$ cat config.mk
export PLATFORM = ihp-sg13g2
export DESIGN_NAME = mux_sel_sequencer
export DESIGN_NICKNAME = d
export VERILOG_FILES = /design/src/rtl/mux_pkg.sv /design/src/rtl/updown_sel_counter.sv /design/src/rtl/mux_sel_sequencer.sv
export SDC_FILE = /design/constraint.sdc
export NUM_CORES = 1
export LEC_CHECK = 0
export BUFFER_PORTS_ARGS = -buffer_cell sg13g2_buf_1
export CORE_AREA = 18 18 81 84
export DETAILED_ROUTE_END_ITERATION = 10
export DIE_AREA = 0 0 99 102
export SYNTH_ARGS = -nofsm -noshare
export SYNTH_HDL_FRONTEND = slang
export SYNTH_SLANG_ARGS = --single-unit
$ cat constraint.sdc
create_clock -name clk -period 1.35 [get_ports clk]
set_input_delay 0.27 -clock clk [delete_from_list [all_inputs] [get_ports clk]]
set_output_delay 0.27 -clock clk [all_outputs]
set_load 0.02 [all_outputs]
$ cat src/rtl/mux_pkg.sv
// Shared definitions for the mux select sequencer: default sizes, state encoding
// and the start indices of the serial sequence.
package mux_pkg;
  localparam int DEF_WIDTH     = 8;
  localparam int DEF_SEL_W     = 3;
  localparam int LAST_IDX      = DEF_WIDTH - 1;
  localparam int SEL_MSB_START = DEF_WIDTH - 1;

  typedef enum logic {IDLE = 1'b0, SEND = 1'b1} state_t;
endpackage

$ cat src/rtl/updown_sel_counter.sv
// Loadable up/down select counter; wraps modulo 2^SEL_W, the caller bounds the run.
module updown_sel_counter #(
  parameter int SEL_W = 3
) (
  input  logic             clk,
  input  logic             rst,
  input  logic             i_load,
  input  logic [SEL_W-1:0] i_load_val,
  input  logic             i_en,
  input  logic             i_dn,
  output logic [SEL_W-1:0] o_q
);
  logic [SEL_W-1:0] r_q;

  always_ff @(posedge clk) begin
    if (rst)         r_q <= '0;
    else if (i_load) r_q <= i_load_val;
    else if (i_en)   r_q <= i_dn ? r_q - 1'b1 : r_q + 1'b1;
  end

  assign o_q = r_q;
endmodule

$ cat src/rtl/mux_sel_sequencer.sv
// Holds one accepted word on word_out and walks sel across every index, one beat
// per downstream accept, with back-to-back reload on the final beat.
module mux_sel_sequencer
  import mux_pkg::*;
#(
  parameter int WIDTH = DEF_WIDTH,
  parameter int SEL_W = DEF_SEL_W
) (
  input  logic             clk,
  input  logic             rst,
  input  logic [WIDTH-1:0] in_data,
  input  logic             in_valid,
  output logic             in_ready,
  input  logic             msb_first,
  output logic [WIDTH-1:0] word_out,
  output logic [SEL_W-1:0] sel,
  output logic             bit_valid,
  input  logic             out_ready,
  output logic             first_bit,
  output logic             last_bit,
  output logic             busy
);
  localparam logic [SEL_W-1:0] LastCnt  = SEL_W'(WIDTH - 1);
  localparam logic [SEL_W-1:0] MsbStart = SEL_W'(WIDTH - 1);

  state_t           r_state, w_state_nxt;
  logic [WIDTH-1:0] r_word;
  logic [SEL_W-1:0] r_cnt;
  logic             r_msb;
  logic             w_send, w_last, w_load, w_beat, w_step;

  assign w_send = (r_state == SEND);
  assign w_last = w_send && (r_cnt == LastCnt);
  assign w_beat = w_send && out_ready;
  assign w_step = w_beat && !w_last;
  assign w_load = in_valid && in_ready;

  // in_ready follows out_ready combinationally on the last beat so the next word
  // can be taken in the same cycle the final bit leaves.
  always_comb begin
    in_ready    = 1'b0;
    w_state_nxt = r_state;
    case (r_state)
      IDLE: begin
        in_ready = 1'b1;
        if (in_valid) w_state_nxt = SEND;
      end
      SEND: begin
        if (w_last) begin
          in_ready = out_ready;
          if (out_ready && !in_valid) w_state_nxt = IDLE;
        end
      end
      default: w_state_nxt = IDLE;
    endcase
  end

  always_ff @(posedge clk) begin
    if (rst) begin
      r_state <= IDLE;
      r_word  <= '0;
      r_cnt   <= '0;
      r_msb   <= 1'b0;
    end else begin
      r_state <= w_state_nxt;
      if (w_load) begin
        r_word <= in_data;
        r_msb  <= msb_first;
        r_cnt  <= '0;
      end else if (w_step) begin
        r_cnt  <= r_cnt + 1'b1;
      end
    end
  end

  updown_sel_counter #(.SEL_W(SEL_W)) u_sel (
    .clk        (clk),
    .rst        (rst),
    .i_load     (w_load),
    .i_load_val (msb_first ? MsbStart : '0),
    .i_en       (w_step),
    .i_dn       (r_msb),
    .o_q        (sel)
  );

  assign word_out  = r_word;
  assign bit_valid = w_send;
  assign busy      = w_send;
  assign first_bit = w_send && (r_cnt == '0);
  assign last_bit  = w_last;
endmodule

---- Word level (Yosys, flattened, before mapping) ----
Index checks and enable logic that the tools add are counted.
word-level totals
  logic and storage cells ................. 31
  bits of input ports ..................... 13
  register bits ........................... 16
operators by class
  mux-type cells .......................... 10
  $add $sub $neg .......................... 3
  eq/ne operators ......................... 1
  bitwise logic cells ..................... 1
  reductions and logical operators ........ 11
operators with widths
  kind                 count
  $mux 3               4
  $add 3x1->3 const B  2
  $logic_and 1x1->1    6
  $mux 1               4
  $pmux 1 s2           2
  $eq 3x3->1 const B   1
  $logic_not 3->1      1
  $sub 3x1->3 const B  1
  $logic_not 1->1      2
  $reduce_bool 2->1    1
  $reduce_or 2->1      1
  $not 1->1            1

---- Logic depth before layout (Yosys ltp) ----
Gate-level depths: netlist (run 1).
  depth after elaboration ................. 6
  gate-level depth with buffers ........... 5
  gate-level depth less buffers ........... 4

---- Cells and area by module ----
From an unflattened synthesis (run 1), not the netlist that was laid out.
second synthesis, totals
  cells, all modules ...................... 131
  area, all modules ....................... 1955.9 sq um
modules (own cells, without submodules)
  module              instances  area an instance (sq um)  cells each
  mux_sel_sequencer   1          1607.6                    106
  updown_sel_counter  1          348.3                     25

---- Worst setup path before layout (run 1) ----
No wires, ideal clock.
  kind .................................... input -> register
  start point ............................. input port out_ready
  end point ............................... register r_word[1] (netlist: word_out[1])
  setup time .............................. 0.126 ns
  data arrival time ....................... 0.795 ns
  cell stages on the path ................. 5
  setup slack ............................. 0.429 ns
  cells stage by stage .................... nand4_1 > a21o_1 > buf_4 > nand2_1 > a21oi_1
between the ends
  word-level cells in the longest chain between the ends .. 3
ends and longest elaborated chain
  element               line                     source
  from (decl)           mux_sel_sequencer.sv:18  input logic out_ready,
  $mux 1                mux_sel_sequencer.sv:49  if (w_last) begin
  $pmux 1 s2            mux_sel_sequencer.sv:43  case (r_state)
  $logic_and 1x1->1     mux_sel_sequencer.sv:36  assign w_load = in_valid && in_ready;
  to (signal assigned)  mux_sel_sequencer.sv:67  r_word <= in_data;
  to (decl)             mux_sel_sequencer.sv:27  logic [WIDTH-1:0] r_word;
No other way between the ends.
A chain may end at the register's enable or synchronous reset.

---- Worst setup path in the final report (run 1) ----
  start point ............................. register r_cnt[0]
  end point ............................... output port in_ready
between the ends
  word-level cells in the longest chain between the ends .. 4
ends and longest elaborated chain
  element                 line                     source
  from (decl)             mux_sel_sequencer.sv:28  logic [SEL_W-1:0] r_cnt;
  from (signal assigned)  mux_sel_sequencer.sv:71  r_cnt <= r_cnt + 1'b1;
  $eq 3x3->1              mux_sel_sequencer.sv:33  assign w_last = w_send && (r_cnt == LastCnt);
  $logic_and 1x1->1       mux_sel_sequencer.sv:33
  $mux 1                  mux_sel_sequencer.sv:49
  $pmux 1 s2              mux_sel_sequencer.sv:43
  to (decl)               mux_sel_sequencer.sv:13  output logic in_ready,
No other way between the ends.

==> summary.txt, run 1 <==
Synth
  • Post-Syn Area: 0.00143 mm²
  • Post-synth cell types: 23
  • Top cells by area, synth: dfrbpq_1, nand2_1, a21oi_1, xor2_1, inv_1
  • Post-synth top area cell: dfrbpq_1
  • Post-synthesis cell count: 86
  • Mapped Avg Cell Area: 16.7 µm²
  • Register bit total from synthesis: 16
  • Main flop type after synthesis: dfrbpq_1
  • Area share of the largest cell type after synthesis: 0.547
  • Yosys warns: 1
  • Seq/Total Area, Yosys: 0.547
  • Synth top cells by count: nand2_1, dfrbpq_1, a21oi_1, inv_1, xor2_1
  • Top-count cell post-synth: nand2_1

STA
  • Final hold vios: 0
  • Fmax: 843 MHz
  • Max-fanout violation count: 0
  • Slew at the pin closest to its max-slew limit: 0.197 ns
  • Crit share post-route: 0.879
  • Pins over their slew limit: 0
  • Setup-failing EPs final: 0
  • Slew HR: 0.921
  • RSZ-0062 raised after global routing: no
  • Worst Skew: around 0.0035 ns
  • Final min period: 1.19 ns
  • Fin Setup TNS: 0 ns

Clock tree
  • Root Driver: buf_2
  • H-tree lvl count: 2
  • Skew-Pair Late Insertion Delay: 0.18 ns
  • Number of CTS-inserted buffers: 5
  • Cts hold-fix bufs: 0
  • CTS tree: built
  • Post-CTS Setup Inserts: 0
  • Reg clk slew, reported paths: ~0.05 ns
  • Maximum root-to-sink buffer count: 2
  • Post-cts sizing count: 0
  • CTS Sinks: 16

Floorplan
  • Initial core utilization: 0.357
  • Chip Width: 99 µm
  • IO Pins: 29
  • Die height: 102 µm
  • Core area: 0.00401 mm²
  • Die footprint: 0.0101 mm²
  • # rows: 17
  • Tapcell count: 0

Setup path
  • CP Launch Type: flip-flop
  • WS Path Type: reg -> out
  • Worst Setup SP: r_cnt[0]$_SDFFE_PP0P_
  • R2r setup slk: 0.25 ns
  • Worst Setup EP: in_ready
  • Critical Path AT: 0.92 ns
  • CP max FO: 7
  • Crit. End Element: primary output
  • Critical path required time: about 1.1 ns
  • R2R depth: 5
  • Critical R2R Capture: word_out[0]$_SDFFE_PP0P_
  • RR Startpoint: r_cnt[0]$_SDFFE_PP0P_

Run status
  • Status: complete, no violations

Drt
  • Drt pass-1 iters: 4
  • Metal2 wire length: between 1 and 1.5 mm
  • Via count: 688
  • Metal4 wire length: 39 µm
  • Final ANT Viol Nets: 0
  • Final routed DRC violation total: 0
  • Vias per inst: 5.21
  • Routed wl Metal3: about 1.3 mm
  • Routed len/inst: a little over 20 µm
  • DRT iter0 DRCs: 14
  • Drt total wl: ~2.7 mm

Cells and area
  • Diode count: 0
  • Area grow syn2layout: 22.4%
  • Final Non-Filler Cells: 132
  • Share of cells above drive strength 1: 0.0530
  • Fin nets: 147
  • Final Util: 0.438

Global route
  • First-pass GRT wire length: 4.38 mm
  • Vias in the first global route: ~710
  • Total Routing Usage GR: 0.0409
  • Initial antenna violation count: 0
  • Total gr overflow: 0
  • Largest net degree at the start of global routing: 9

Placed design
  • Port bufs: 28
  • Placed cell count: 127
  • Routability cong.: around 0.51
  • HPWL Detailed: 2.21 mm

Flow run
  • Max-Cap Viols: 0

Min path
  • Min-delay src: in_valid
  • Hold/Removal Path Class: in -> reg

Power and ir drop
  • PD cells: 543 mW/mm²
  • Maximum vdd drop: 3.24 mV
  • Pleak: approximately 0.14 µW
## layer usage
metal,share of wire,track usage,up-vias
Metal4,0.014,0,0
Metal3,0.49,0.0713,8
Metal1,-,-,380
Metal2,0.50,0.0940,300
Metal5,0,0,-
## flip-flops by register name (all words and copies together) (netlist names)
name	cells
r_msb	1
u_sel.o_q	3
r_cnt	3
bit_valid	1
word_out	8
## cells in the final DEF (no fill, tap or decap)
cell,count
buf_1,30
nand2_1,20
dfrbpq_1,16
tiehi,16
a21oi_1,15
buf_2,6
inv_1,5
xor2_1,4
nand3_1,3
and2_1,2
o21ai_1,2
a21o_1,2
nor4_1,2
a221oi_1,1
nand2b_1,1
nand3b_1,1
and3_1,1
and4_1,1
nor3_1,1
nand4_1,1
nor2_1,1
a21oi_2,1
## report_power, final
group / switching, µW / total, µW / internal (µW)
clock network: 99.5 / 173 / 73.1
logic: 61.1 / 96.1 / 35.0
registers: 13.6 / 683 / 669
## per-stage QoR
stage	hold slack [ns]	area, µm²	worst slack (ns)	total power, µW
global route	0.228	1750	0.0322	993
CTS	0.232	1750	0.151	964
detailed placement	0.296	1710	0.187	789
global placement	0.286	1710	0.207	787
finish	0.247	1750	0.163	952
floorplan	0.303	1540	0.429	757
## layout make-up
type | instances | area, µm²
inverters | 5 | 27.2
clock buffers | 5 | 45.4
fillers | 267 | 2260
multi-input cells | 59 | 555
tie cells | 16 | 116
flip-flops and latches | 16 | 784
repair buffers | 31 | 227
## worst min path at each step
| stage | to | slack [ns] | cells past startpoint |
|---|---|---|---|
| floorplan | r_msb$_SDFFE_PP0P_ | 0.30 | 2 |
| global placement | word_out[7]$_SDFFE_PP0P_ | 0.29 | 2 |
| detailed placement | word_out[3]$_SDFFE_PP0P_ | 0.30 | 2 |
| CTS | r_cnt[2]$_SDFFE_PP0P_ | 0.23 | 2 |
| global route | r_cnt[2]$_SDFFE_PP0P_ | 0.23 | 2 |
| finish | r_cnt[2]$_SDFFE_PP0P_ | 0.25 | 2 |
## critical path, cell delays in order (launching register included)
cell      delay (ns)
dfrbpq_1        0.25
nand4_1         0.21
nand2_1         0.13
buf_1           0.15
## cells by family (layout without fill, tap and decap cells)
family,Yosys count,count (layout),synth area share
and+or+nand+nor,34,34,0.201
AOI/OAI and AO/OA,21,21,0.146
DFF,16,16,0.547
buffers and inverters,10,41,0.0608
xor gates and xnor gates,4,4,0.0405
other,1,16,0.00506
Power figures use the tool's default switching activity.
==> inputs of run 2 (changes only) <==
--- a/config.mk
+++ b/config.mk
@@ -5,8 +5,11 @@
 export SDC_FILE = /design/constraint.sdc
 export NUM_CORES = 1
 export LEC_CHECK = 0
+export ABC_AREA = 1
 export BUFFER_PORTS_ARGS = -buffer_cell sg13g2_buf_1
+export CAP_MARGIN = 10
 export CORE_AREA = 18 18 81 84
+export CTS_BUF_LIST = sg13g2_buf_16
 export DETAILED_ROUTE_END_ITERATION = 10
 export DIE_AREA = 0 0 99 102
 export SYNTH_ARGS = -nofsm -noshare
==> run 2 against run 1 <==
Compared with the run above: fmax up 12%; clock power grew to 4.1 times the previous value; highest routed layer unchanged; count of clock-buffer cells in the layout unchanged.
==> summary.txt, run 2 <==
Run status
  • Status: complete, no violations (unchanged)

Drt
  • Metal4 wire length: 29 µm (was 39 µm)
  • Metal2 wire length: 1.62 mm (was 1.37 mm)
  • Vias per inst: 4.70 (was 5.21)
  • Final routed DRC violation total: 0 (unchanged)
  • Drt total wl: 2.64 mm (was 2.74 mm)
  • Drt pass-1 iters: 4 (unchanged)
  • Routed len/inst: 17.8 µm (was 20.8 µm)
  • Via count: 696 (was 688)
  • Routed wl Metal3: 982 µm (was 1.33 mm)
  • DRT iter0 DRCs: 36 (was 14)
  • Final ANT Viol Nets: 0 (unchanged)

Power and ir drop
  • Seq pwr share: 0.455 (was 0.718)
  • Tot Pwr: 1530 µW (was 952 µW)
  • Maximum vdd drop: 4.94 mV (was 3.24 mV)
  • PD cells: 756 mW/mm² (was 543 mW/mm²)
  • Sw frac: 0.171 (was 0.183)
  • Comb pwr share: 0.086 (was 0.101)
  • Clk pwr share: 0.459 (was 0.181)
  • Switching Power: 261 µW (was 174 µW)
  • Pleak: 0.131 µW (was 0.142 µW)
  • Internal power: 1270 µW (was 778 µW)

Cells and area
  • Commonest non-fill, non-tap cell in the layout: buf_1 (unchanged)
  • Most frequent cells in the layout: buf_1, inv_1, dfrbpq_1, tiehi, o21ai_1 (was buf_1, nand2_1, dfrbpq_1, tiehi, a21oi_1)
  • Final Non-Filler Cells: 148 (was 132)
  • Fin nets: 163 (was 147)
  • Diode count: 0 (unchanged)
  • Filler instances: 260 (was 267)
  • Area grow syn2layout: 33.8% (was 22.4%)
  • Area of the multi-input gates: 555 µm² (unchanged)
  • Reg area: 784 µm² (unchanged)
  • Largest register FFs: 8 (unchanged)
  • Share of cells above drive strength 1: 0.101 (was 0.0530)

STA
  • Fin Setup TNS: 0 ns (unchanged)
  • RSZ-0062 raised after global routing: no (unchanged)
  • Final min period: 1.06 ns (was 1.19 ns)
  • Slew at the pin closest to its max-slew limit: 0.165 ns (was 0.197 ns)
  • Setup-failing EPs final: 0 (unchanged)
  • Worst Skew: 0.000487 ns (was 0.00355 ns)
  • Crit share post-route: 0.783 (was 0.879)
  • Max-fanout violation count: 0 (unchanged)
  • Slew HR: 0.934 (was 0.921)
  • Pins over their slew limit: 0 (unchanged)
  • Final hold vios: 0 (unchanged)
  • Fmax: 946 MHz (was 843 MHz)

Clock tree
  • Post-CTS Setup Inserts: 0 (unchanged)
  • CTS tree: built (unchanged)
  • Skew-Pair Late Insertion Delay: 0.13 ns (was 0.18 ns)
  • Cts hold-fix bufs: 0 (unchanged)
  • Maximum root-to-sink buffer count: 2 (unchanged)
  • Root Driver: buf_16 (was buf_2)
  • Post-cts sizing count: 0 (unchanged)
  • Number of CTS-inserted buffers: 5 (unchanged)
  • H-tree lvl count: 2 (unchanged)
  • Reg clk slew, reported paths: 0.02 ns (was 0.05 ns)
  • CTS Sinks: 16 (unchanged)

Placed design
  • HPWL Detailed: 2.24 mm (was 2.21 mm)
  • Placed cell count: 143 (was 127)
  • Port bufs: 28 (unchanged)
  • Routability cong.: 0.474 (was 0.509)

Flow run
  • Max-Cap Viols: 0 (unchanged)

Synth
  • Area share of the largest cell type after synthesis: 0.519 (was 0.547)
  • Post-synth top area cell: dfrbpq_1 (unchanged)
  • Synth top cells by count: inv_1, dfrbpq_1, o21ai_1, a21oi_1, nand2_1 (was nand2_1, dfrbpq_1, a21oi_1, inv_1, xor2_1)
  • Post-synth cell types: 18 (was 23)
  • Yosys warns: 1 (unchanged)
  • Seq/Total Area, Yosys: 0.519 (was 0.547)
  • Mapped Avg Cell Area: 15.1 µm² (was 16.7 µm²)
  • Main flop type after synthesis: dfrbpq_1 (unchanged)
  • Register bit total from synthesis: 16 (unchanged)
  • Post-Syn Area: 0.00151 mm² (was 0.00143 mm²)
  • Post-synthesis cell count: 100 (was 86)
  • Top-count cell post-synth: inv_1 (was nand2_1)
  • Top cells by area, synth: dfrbpq_1, o21ai_1, inv_1, a21oi_1, nand2_2 (was dfrbpq_1, nand2_1, a21oi_1, xor2_1, inv_1)

Setup path
  • CP max FO: 8 (was 7)
  • Slowest cell on crit path: dfrbpq_1 (unchanged)
  • Critical Path AT: 1.06 ns (was 0.92 ns)
  • Crit. End Element: flip-flop (was primary output)
  • CP Buf/Inv Count: 2 (was 1)
  • WS Path Type: reg -> reg (was reg -> out)
  • Crit-path leading delay family: simple AND/OR/NAND/NOR gates (unchanged)
  • Critical path required time: 1.36 ns (was 1.08 ns)
  • Cell mode on critical path: nand2_2
  • Cell Chain, Critical Path: nand2_2 > nor2b_2 > nand2_2 > nand2_2 > nand2_2 > buf_1 > buf_1 > a21oi_1 (was nand4_1 > nand2_1 > buf_1)
  • CP Launch Type: flip-flop (unchanged)
  • Max stage delay on crit path: 0.21 ns (was 0.25 ns)

Global route
  • Total gr overflow: 0 (unchanged)
  • First-pass GRT wire length: 4.44 mm (was 4.38 mm)
  • Initial antenna violation count: 0 (unchanged)
  • Largest net degree at the start of global routing: 9 (unchanged)
  • Vias in the first global route: 719 (was 711)
  • Total Routing Usage GR: 0.0412 (was 0.0409)

Floorplan
  • Core area: 0.00401 mm² (unchanged)
  • Initial core utilization: 0.376 (was 0.357)
  • Die height: 102 µm (unchanged)
  • Tapcell count: 0 (unchanged)
  • # rows: 17 (unchanged)
  • Die footprint: 0.0101 mm² (unchanged)
  • IO Pins: 29 (unchanged)
  • Chip Width: 99 µm (unchanged)

Min path
  • Hold/Removal Path Class: in -> reg (unchanged)
[run 2: changes by cell type after synthesis, moves of 4 or more]
cell     delta
nand2_1    -11
a21oi_1     -4
nor2_1      +6
inv_1      +14
nand2_2     +7
o21ai_1    +10
[run 2: cell families after synthesis]
kind of cell,after synthesis,synth area share
compound gates,23,0.138
xor+xnor,4,0.0385
buf+inv,23,0.108
flops,16,0.519
other cells,1,0.00481
simple gates,33,0.191
[run 2: metrics by stage]
stage / cell area [µm²] / hold WS, ns / util / worst slack, ns
floorplan: 1620 / 0.277 / - / 0.460
global placement: 1790 / 0.275 / 0.447 / 0.330
detailed placement: 1790 / 0.277 / 0.447 / 0.301
CTS: 2020 / 0.259 / 0.504 / 0.289
global route: 2020 / 0.272 / 0.504 / 0.144
finish: 2020 / 0.265 / 0.504 / 0.293
[run 2: metal layers]
metal | share of wire | global-route usage | vias to the layer above
Metal1 | - | - | 407
Metal5 | 0 | 0 | -
Metal3 | 0.37 | 0.0543 | 4
Metal4 | 0.011 | 0 | 0
Metal2 | 0.62 | 0.117 | 285
[run 2: final timing paths]
check / startpoint / endpoint / slack (ns) / cells past startpoint
worst max-delay path: r_cnt[0]$_SDFFE_PP0P_ / word_out[6]$_SDFFE_PP0P_ / 0.29 / 8
worst min-delay path: rst / bit_valid$_SDFF_PP0_ / 0.26 / 2
worst max register to register: r_cnt[0]$_SDFFE_PP0P_ / word_out[6]$_SDFFE_PP0P_ / 0.29 / 8
worst min register to register: word_out[0]$_SDFFE_PP0P_ / word_out[0]$_SDFFE_PP0P_ / 0.28 / 2
[run 2: area by class of cell]
class                   count  share of cell area
repair buffers             32               0.116
clock buffers               5               0.112
inverters                  19              0.0512
flip-flops and latches     16               0.388
multi-input cells          60               0.275
tie cells                  16              0.0575
[run 2: worst reg2reg max path: stages, from the launching register on]
cell and delay, ns:
dfrbpq_1 0.21, nand2_2 0.08, nor2b_2 0.07, nand2_2 0.05, nand2_2 0.05, nand2_2 0.12
buf_1 0.17, buf_1 0.11, a21oi_1 0.07
[run 2: power by group through the flow]
| stage | clock [µW] | combinational, µW | sequential, µW |
|---|---|---|---|
| 4_1_cts | 710 | 133 | 695 |
| 3_3_place_gp | 0 | 130 | 698 |
| 3_5_place_dp | 0 | 132 | 699 |
| 2_1_floorplan | 0 | 78.6 | 713 |
| 5_1_grt | 731 | 151 | 698 |
| 6_report | 702 | 131 | 694 |
==> inputs of run 3 (changes only) <==
--- a/config.mk
+++ b/config.mk
@@ -12,6 +12,7 @@
 export CTS_BUF_LIST = sg13g2_buf_16
 export DETAILED_ROUTE_END_ITERATION = 10
 export DIE_AREA = 0 0 99 102
+export PLACE_DENSITY = 0.66
 export SYNTH_ARGS = -nofsm -noshare
 export SYNTH_HDL_FRONTEND = slang
 export SYNTH_SLANG_ARGS = --single-unit
==> constraint.sdc (replaced) <==
create_clock -name clk -period 0.9 [get_ports clk]
set_input_delay 0.18 -clock clk [delete_from_list [all_inputs] [get_ports clk]]
set_output_delay 0.18 -clock clk [all_outputs]
set_load 0.02 [all_outputs]
==> run 3 against run 2 <==
Compared with the run above: the run now ends with setup timing unresolved; final cell count is 2.0% higher; sequential share of layout area is 1.4 points lower; non-clock buffer count is 3 higher; clock skew is 0.00082 ns higher; count of clock-buffer cells in the layout stayed put; clock power is 50% higher; routed wire length is 0.46% higher; first-iteration DRC count is 67% higher; flip-flop and latch count stayed put; cell area is 4.6% higher; combinational power is 64% higher; setup slack worse by 0.30 ns.
==> summary.txt, run 3 (same netlist as run 2, synthesis figures left out) <==
Drt
  • Final ANT Viol Nets: 0 (unchanged)
  • Metal4 wire length: 28 µm (was 29 µm)
  • Final routed DRC violation total: 0 (unchanged)
  • Drt total wl: 2.65 mm (was 2.64 mm)
  • DRT iter0 DRCs: 60 (was 36)
  • Metal2 wire length: 1.62 mm (about the same)
  • Vias per inst: 4.65 (was 4.70)
  • Routed len/inst: 17.5 µm (was 17.8 µm)
  • Routed wl Metal3: 994 µm (was 982 µm)
  • Via count: 702 (was 696)
  • Drt pass-1 iters: 4 (unchanged)

STA
  • Max-fanout violation count: 0 (unchanged)
  • Slack of the critical path: -0.0102 ns (was 0.293 ns)
  • Slew at the pin closest to its max-slew limit: 0.114 ns (was 0.165 ns)
  • Slew HR: 0.954 (was 0.934)
  • Fmax: 1100 MHz (was 946 MHz)
  • RSZ-0062 raised after global routing: yes (was no)
  • Final hold vios: 0 (unchanged)
  • Pins over their slew limit: 0 (unchanged)
  • Worst Skew: 0.00130 ns (was 0.000487 ns)
  • Setup-failing EPs final: 4 (was 0)
  • Final min period: 0.910 ns (was 1.06 ns)
  • Crit share post-route: 1.01 (was 0.783)
  • Fin Setup TNS: -0.0185 ns (was 0 ns)

Placed design
  • Area post-placement: 0.00182 mm² (was 0.00179 mm²)
  • HPWL Detailed: 2.17 mm (was 2.24 mm)
  • Port bufs: 28 (unchanged)
  • Routability cong.: 0.478 (was 0.474)

Clock tree
  • Root Driver: buf_16 (unchanged)
  • Post-CTS Setup Inserts: 0 (unchanged)
  • Reg clk slew, reported paths: 0.02 ns (about the same)
  • H-tree lvl count: 2 (unchanged)
  • CTS tree: built (unchanged)
  • Cts hold-fix bufs: 0 (unchanged)
  • Maximum root-to-sink buffer count: 2 (unchanged)
  • Number of CTS-inserted buffers: 5 (unchanged)
  • Skew-Pair Late Insertion Delay: 0.13 ns (about the same)
  • CTS Sinks: 16 (unchanged)

Global route
  • Initial antenna violation count: 0 (unchanged)
  • Largest net degree at the start of global routing: 9 (unchanged)
  • Total Routing Usage GR: 0.0424 (was 0.0412)
  • First-pass GRT wire length: 4.44 mm (about the same)
  • Total gr overflow: 0 (unchanged)
  • Vias in the first global route: 727 (was 719)

Setup path
  • CP max FO: 8 (unchanged)
  • Critical path required time: 0.91 ns (was 1.36 ns)
  • Critical Path AT: 0.92 ns (was 1.06 ns)
  • CP Launch Type: flip-flop (unchanged)
  • Crit. End Element: flip-flop (unchanged)
  • WS Path Type: reg -> reg (unchanged)

Power and ir drop
  • Internal power: 1920 µW (was 1270 µW)
  • Clk pwr share: 0.455 (was 0.459)
  • Switching Power: 390 µW (was 261 µW)
  • Maximum vdd drop: 5.29 mV (was 4.94 mV)
  • Sw frac: 0.169 (was 0.171)
  • Seq pwr share: 0.452 (was 0.455)
  • PD cells: 1090 mW/mm² (was 756 mW/mm²)
  • Pleak: 0.131 µW (about the same)
  • Comb pwr share: 0.093 (was 0.086)

Run status
  • Status: finished with violations (was complete, no violations)
  • Violated checks: setup timing

Floorplan
  • Initial core utilization: 0.376 (unchanged)
  • Chip Width: 99 µm (unchanged)
  • Tapcell count: 0 (unchanged)
  • IO Pins: 29 (unchanged)
  • # rows: 17 (unchanged)
  • Die footprint: 0.0101 mm² (unchanged)
  • Die height: 102 µm (unchanged)
  • Core area: 0.00401 mm² (unchanged)

Cells and area
  • Post-route cell area: 0.00211 mm² (was 0.00202 mm²)
  • Area grow syn2layout: 39.9% (was 33.8%)
  • Fin nets: 166 (was 163)
  • Diode count: 0 (unchanged)
  • Share of cells above drive strength 1: 0.192 (was 0.101)
  • Most frequent cells in the layout: buf_1, inv_1, tiehi (was buf_1, inv_1, dfrbpq_1, tiehi, o21ai_1)
  • Commonest non-fill, non-tap cell in the layout: buf_1 (unchanged)
  • Largest register FFs: 8 (unchanged)
  • Filler instances: 234 (was 260)

Min path
  • Hold/Removal Path Class: in -> reg (unchanged)

Flow run
  • Max-Cap Viols: 0 (unchanged)
-- run 3: changes by cell type in the layout (fill, tap and decap cells not counted), sizes merged --
cell  change
buf       +3
-- run 3: worst max-delay path: stages, from the launching register on --
cell and delay (ns):
dfrbpq_2 0.19, nand2_2 0.07, nor2b_2 0.07, nand2_2 0.05, nand2_2 0.04, nand2_2 0.10
buf_4 0.12, buf_1 0.08, a21oi_1 0.07
-- run 3: layout make-up --
class | instances | area (µm²) | area share
Tie cell | 16 | 116 | 0.0550
Timing Repair Buffer | 35 | 305 | 0.144
Multi-Input combinational cell | 60 | 572 | 0.271
Inverter | 19 | 103 | 0.0490
Sequential cell | 16 | 789 | 0.374
Clock buffer | 5 | 227 | 0.107
-- run 3: what timing repair did --
action,4_1_cts,5_1_grt
pin swaps,0,1
setup endpoints to repair,8,18
gates resized for setup,12,3
-- run 3: path summary, 6_finish.rpt --
| kind | depth (start not counted) | to | start | slack [ns] |
|---|---|---|---|---|
| setup / recovery | 8 | word_out[7]$_SDFFE_PP0P_ | r_cnt[1]$_SDFFE_PP0P_ | -0.01 |
| hold / removal | 2 | bit_valid$_SDFF_PP0_ | rst | 0.18 |
| setup reg to reg | 8 | word_out[7]$_SDFFE_PP0P_ | r_cnt[1]$_SDFFE_PP0P_ | -0.01 |
| hold reg to reg | 2 | word_out[6]$_SDFFE_PP0P_ | word_out[6]$_SDFFE_PP0P_ | 0.28 |
-- run 3: power by group through the flow --
stage | registers (µW) | clock network (µW) | logic, µW
finish | 1040 | 1050 | 215
floorplan | 1070 | 0 | 118
detailed placement | 1050 | 0 | 202
global route | 1050 | 1090 | 243
global placement | 1050 | 0 | 198
CTS | 1040 | 1060 | 216
-- run 3: layer usage --
layer   global-route usage  part of all wire  vias up
Metal1                   -                 -      412
Metal2               0.121              0.61      272
Metal3              0.0554              0.38       16
Metal4                   0             0.011        2
Metal5                   0            0.0019        -
-- run 3: per-stage QoR --
step / std cells / hold slack (ns) / total power, µW / utilization / worst slack, ns
after global routing: 151 / 0.185 / 2380 / 0.527 / -0.0974
final: 151 / 0.182 / 2310 / 0.527 / -0.0102
after floorplan: 115 / 0.233 / 1190 / - / 0.0100
after detailed placement: 146 / 0.278 / 1250 / 0.454 / -0.0212
after CTS: 151 / 0.183 / 2320 / 0.524 / -0.00519
after global placement: 146 / 0.273 / 1240 / 0.454 / 0.00356
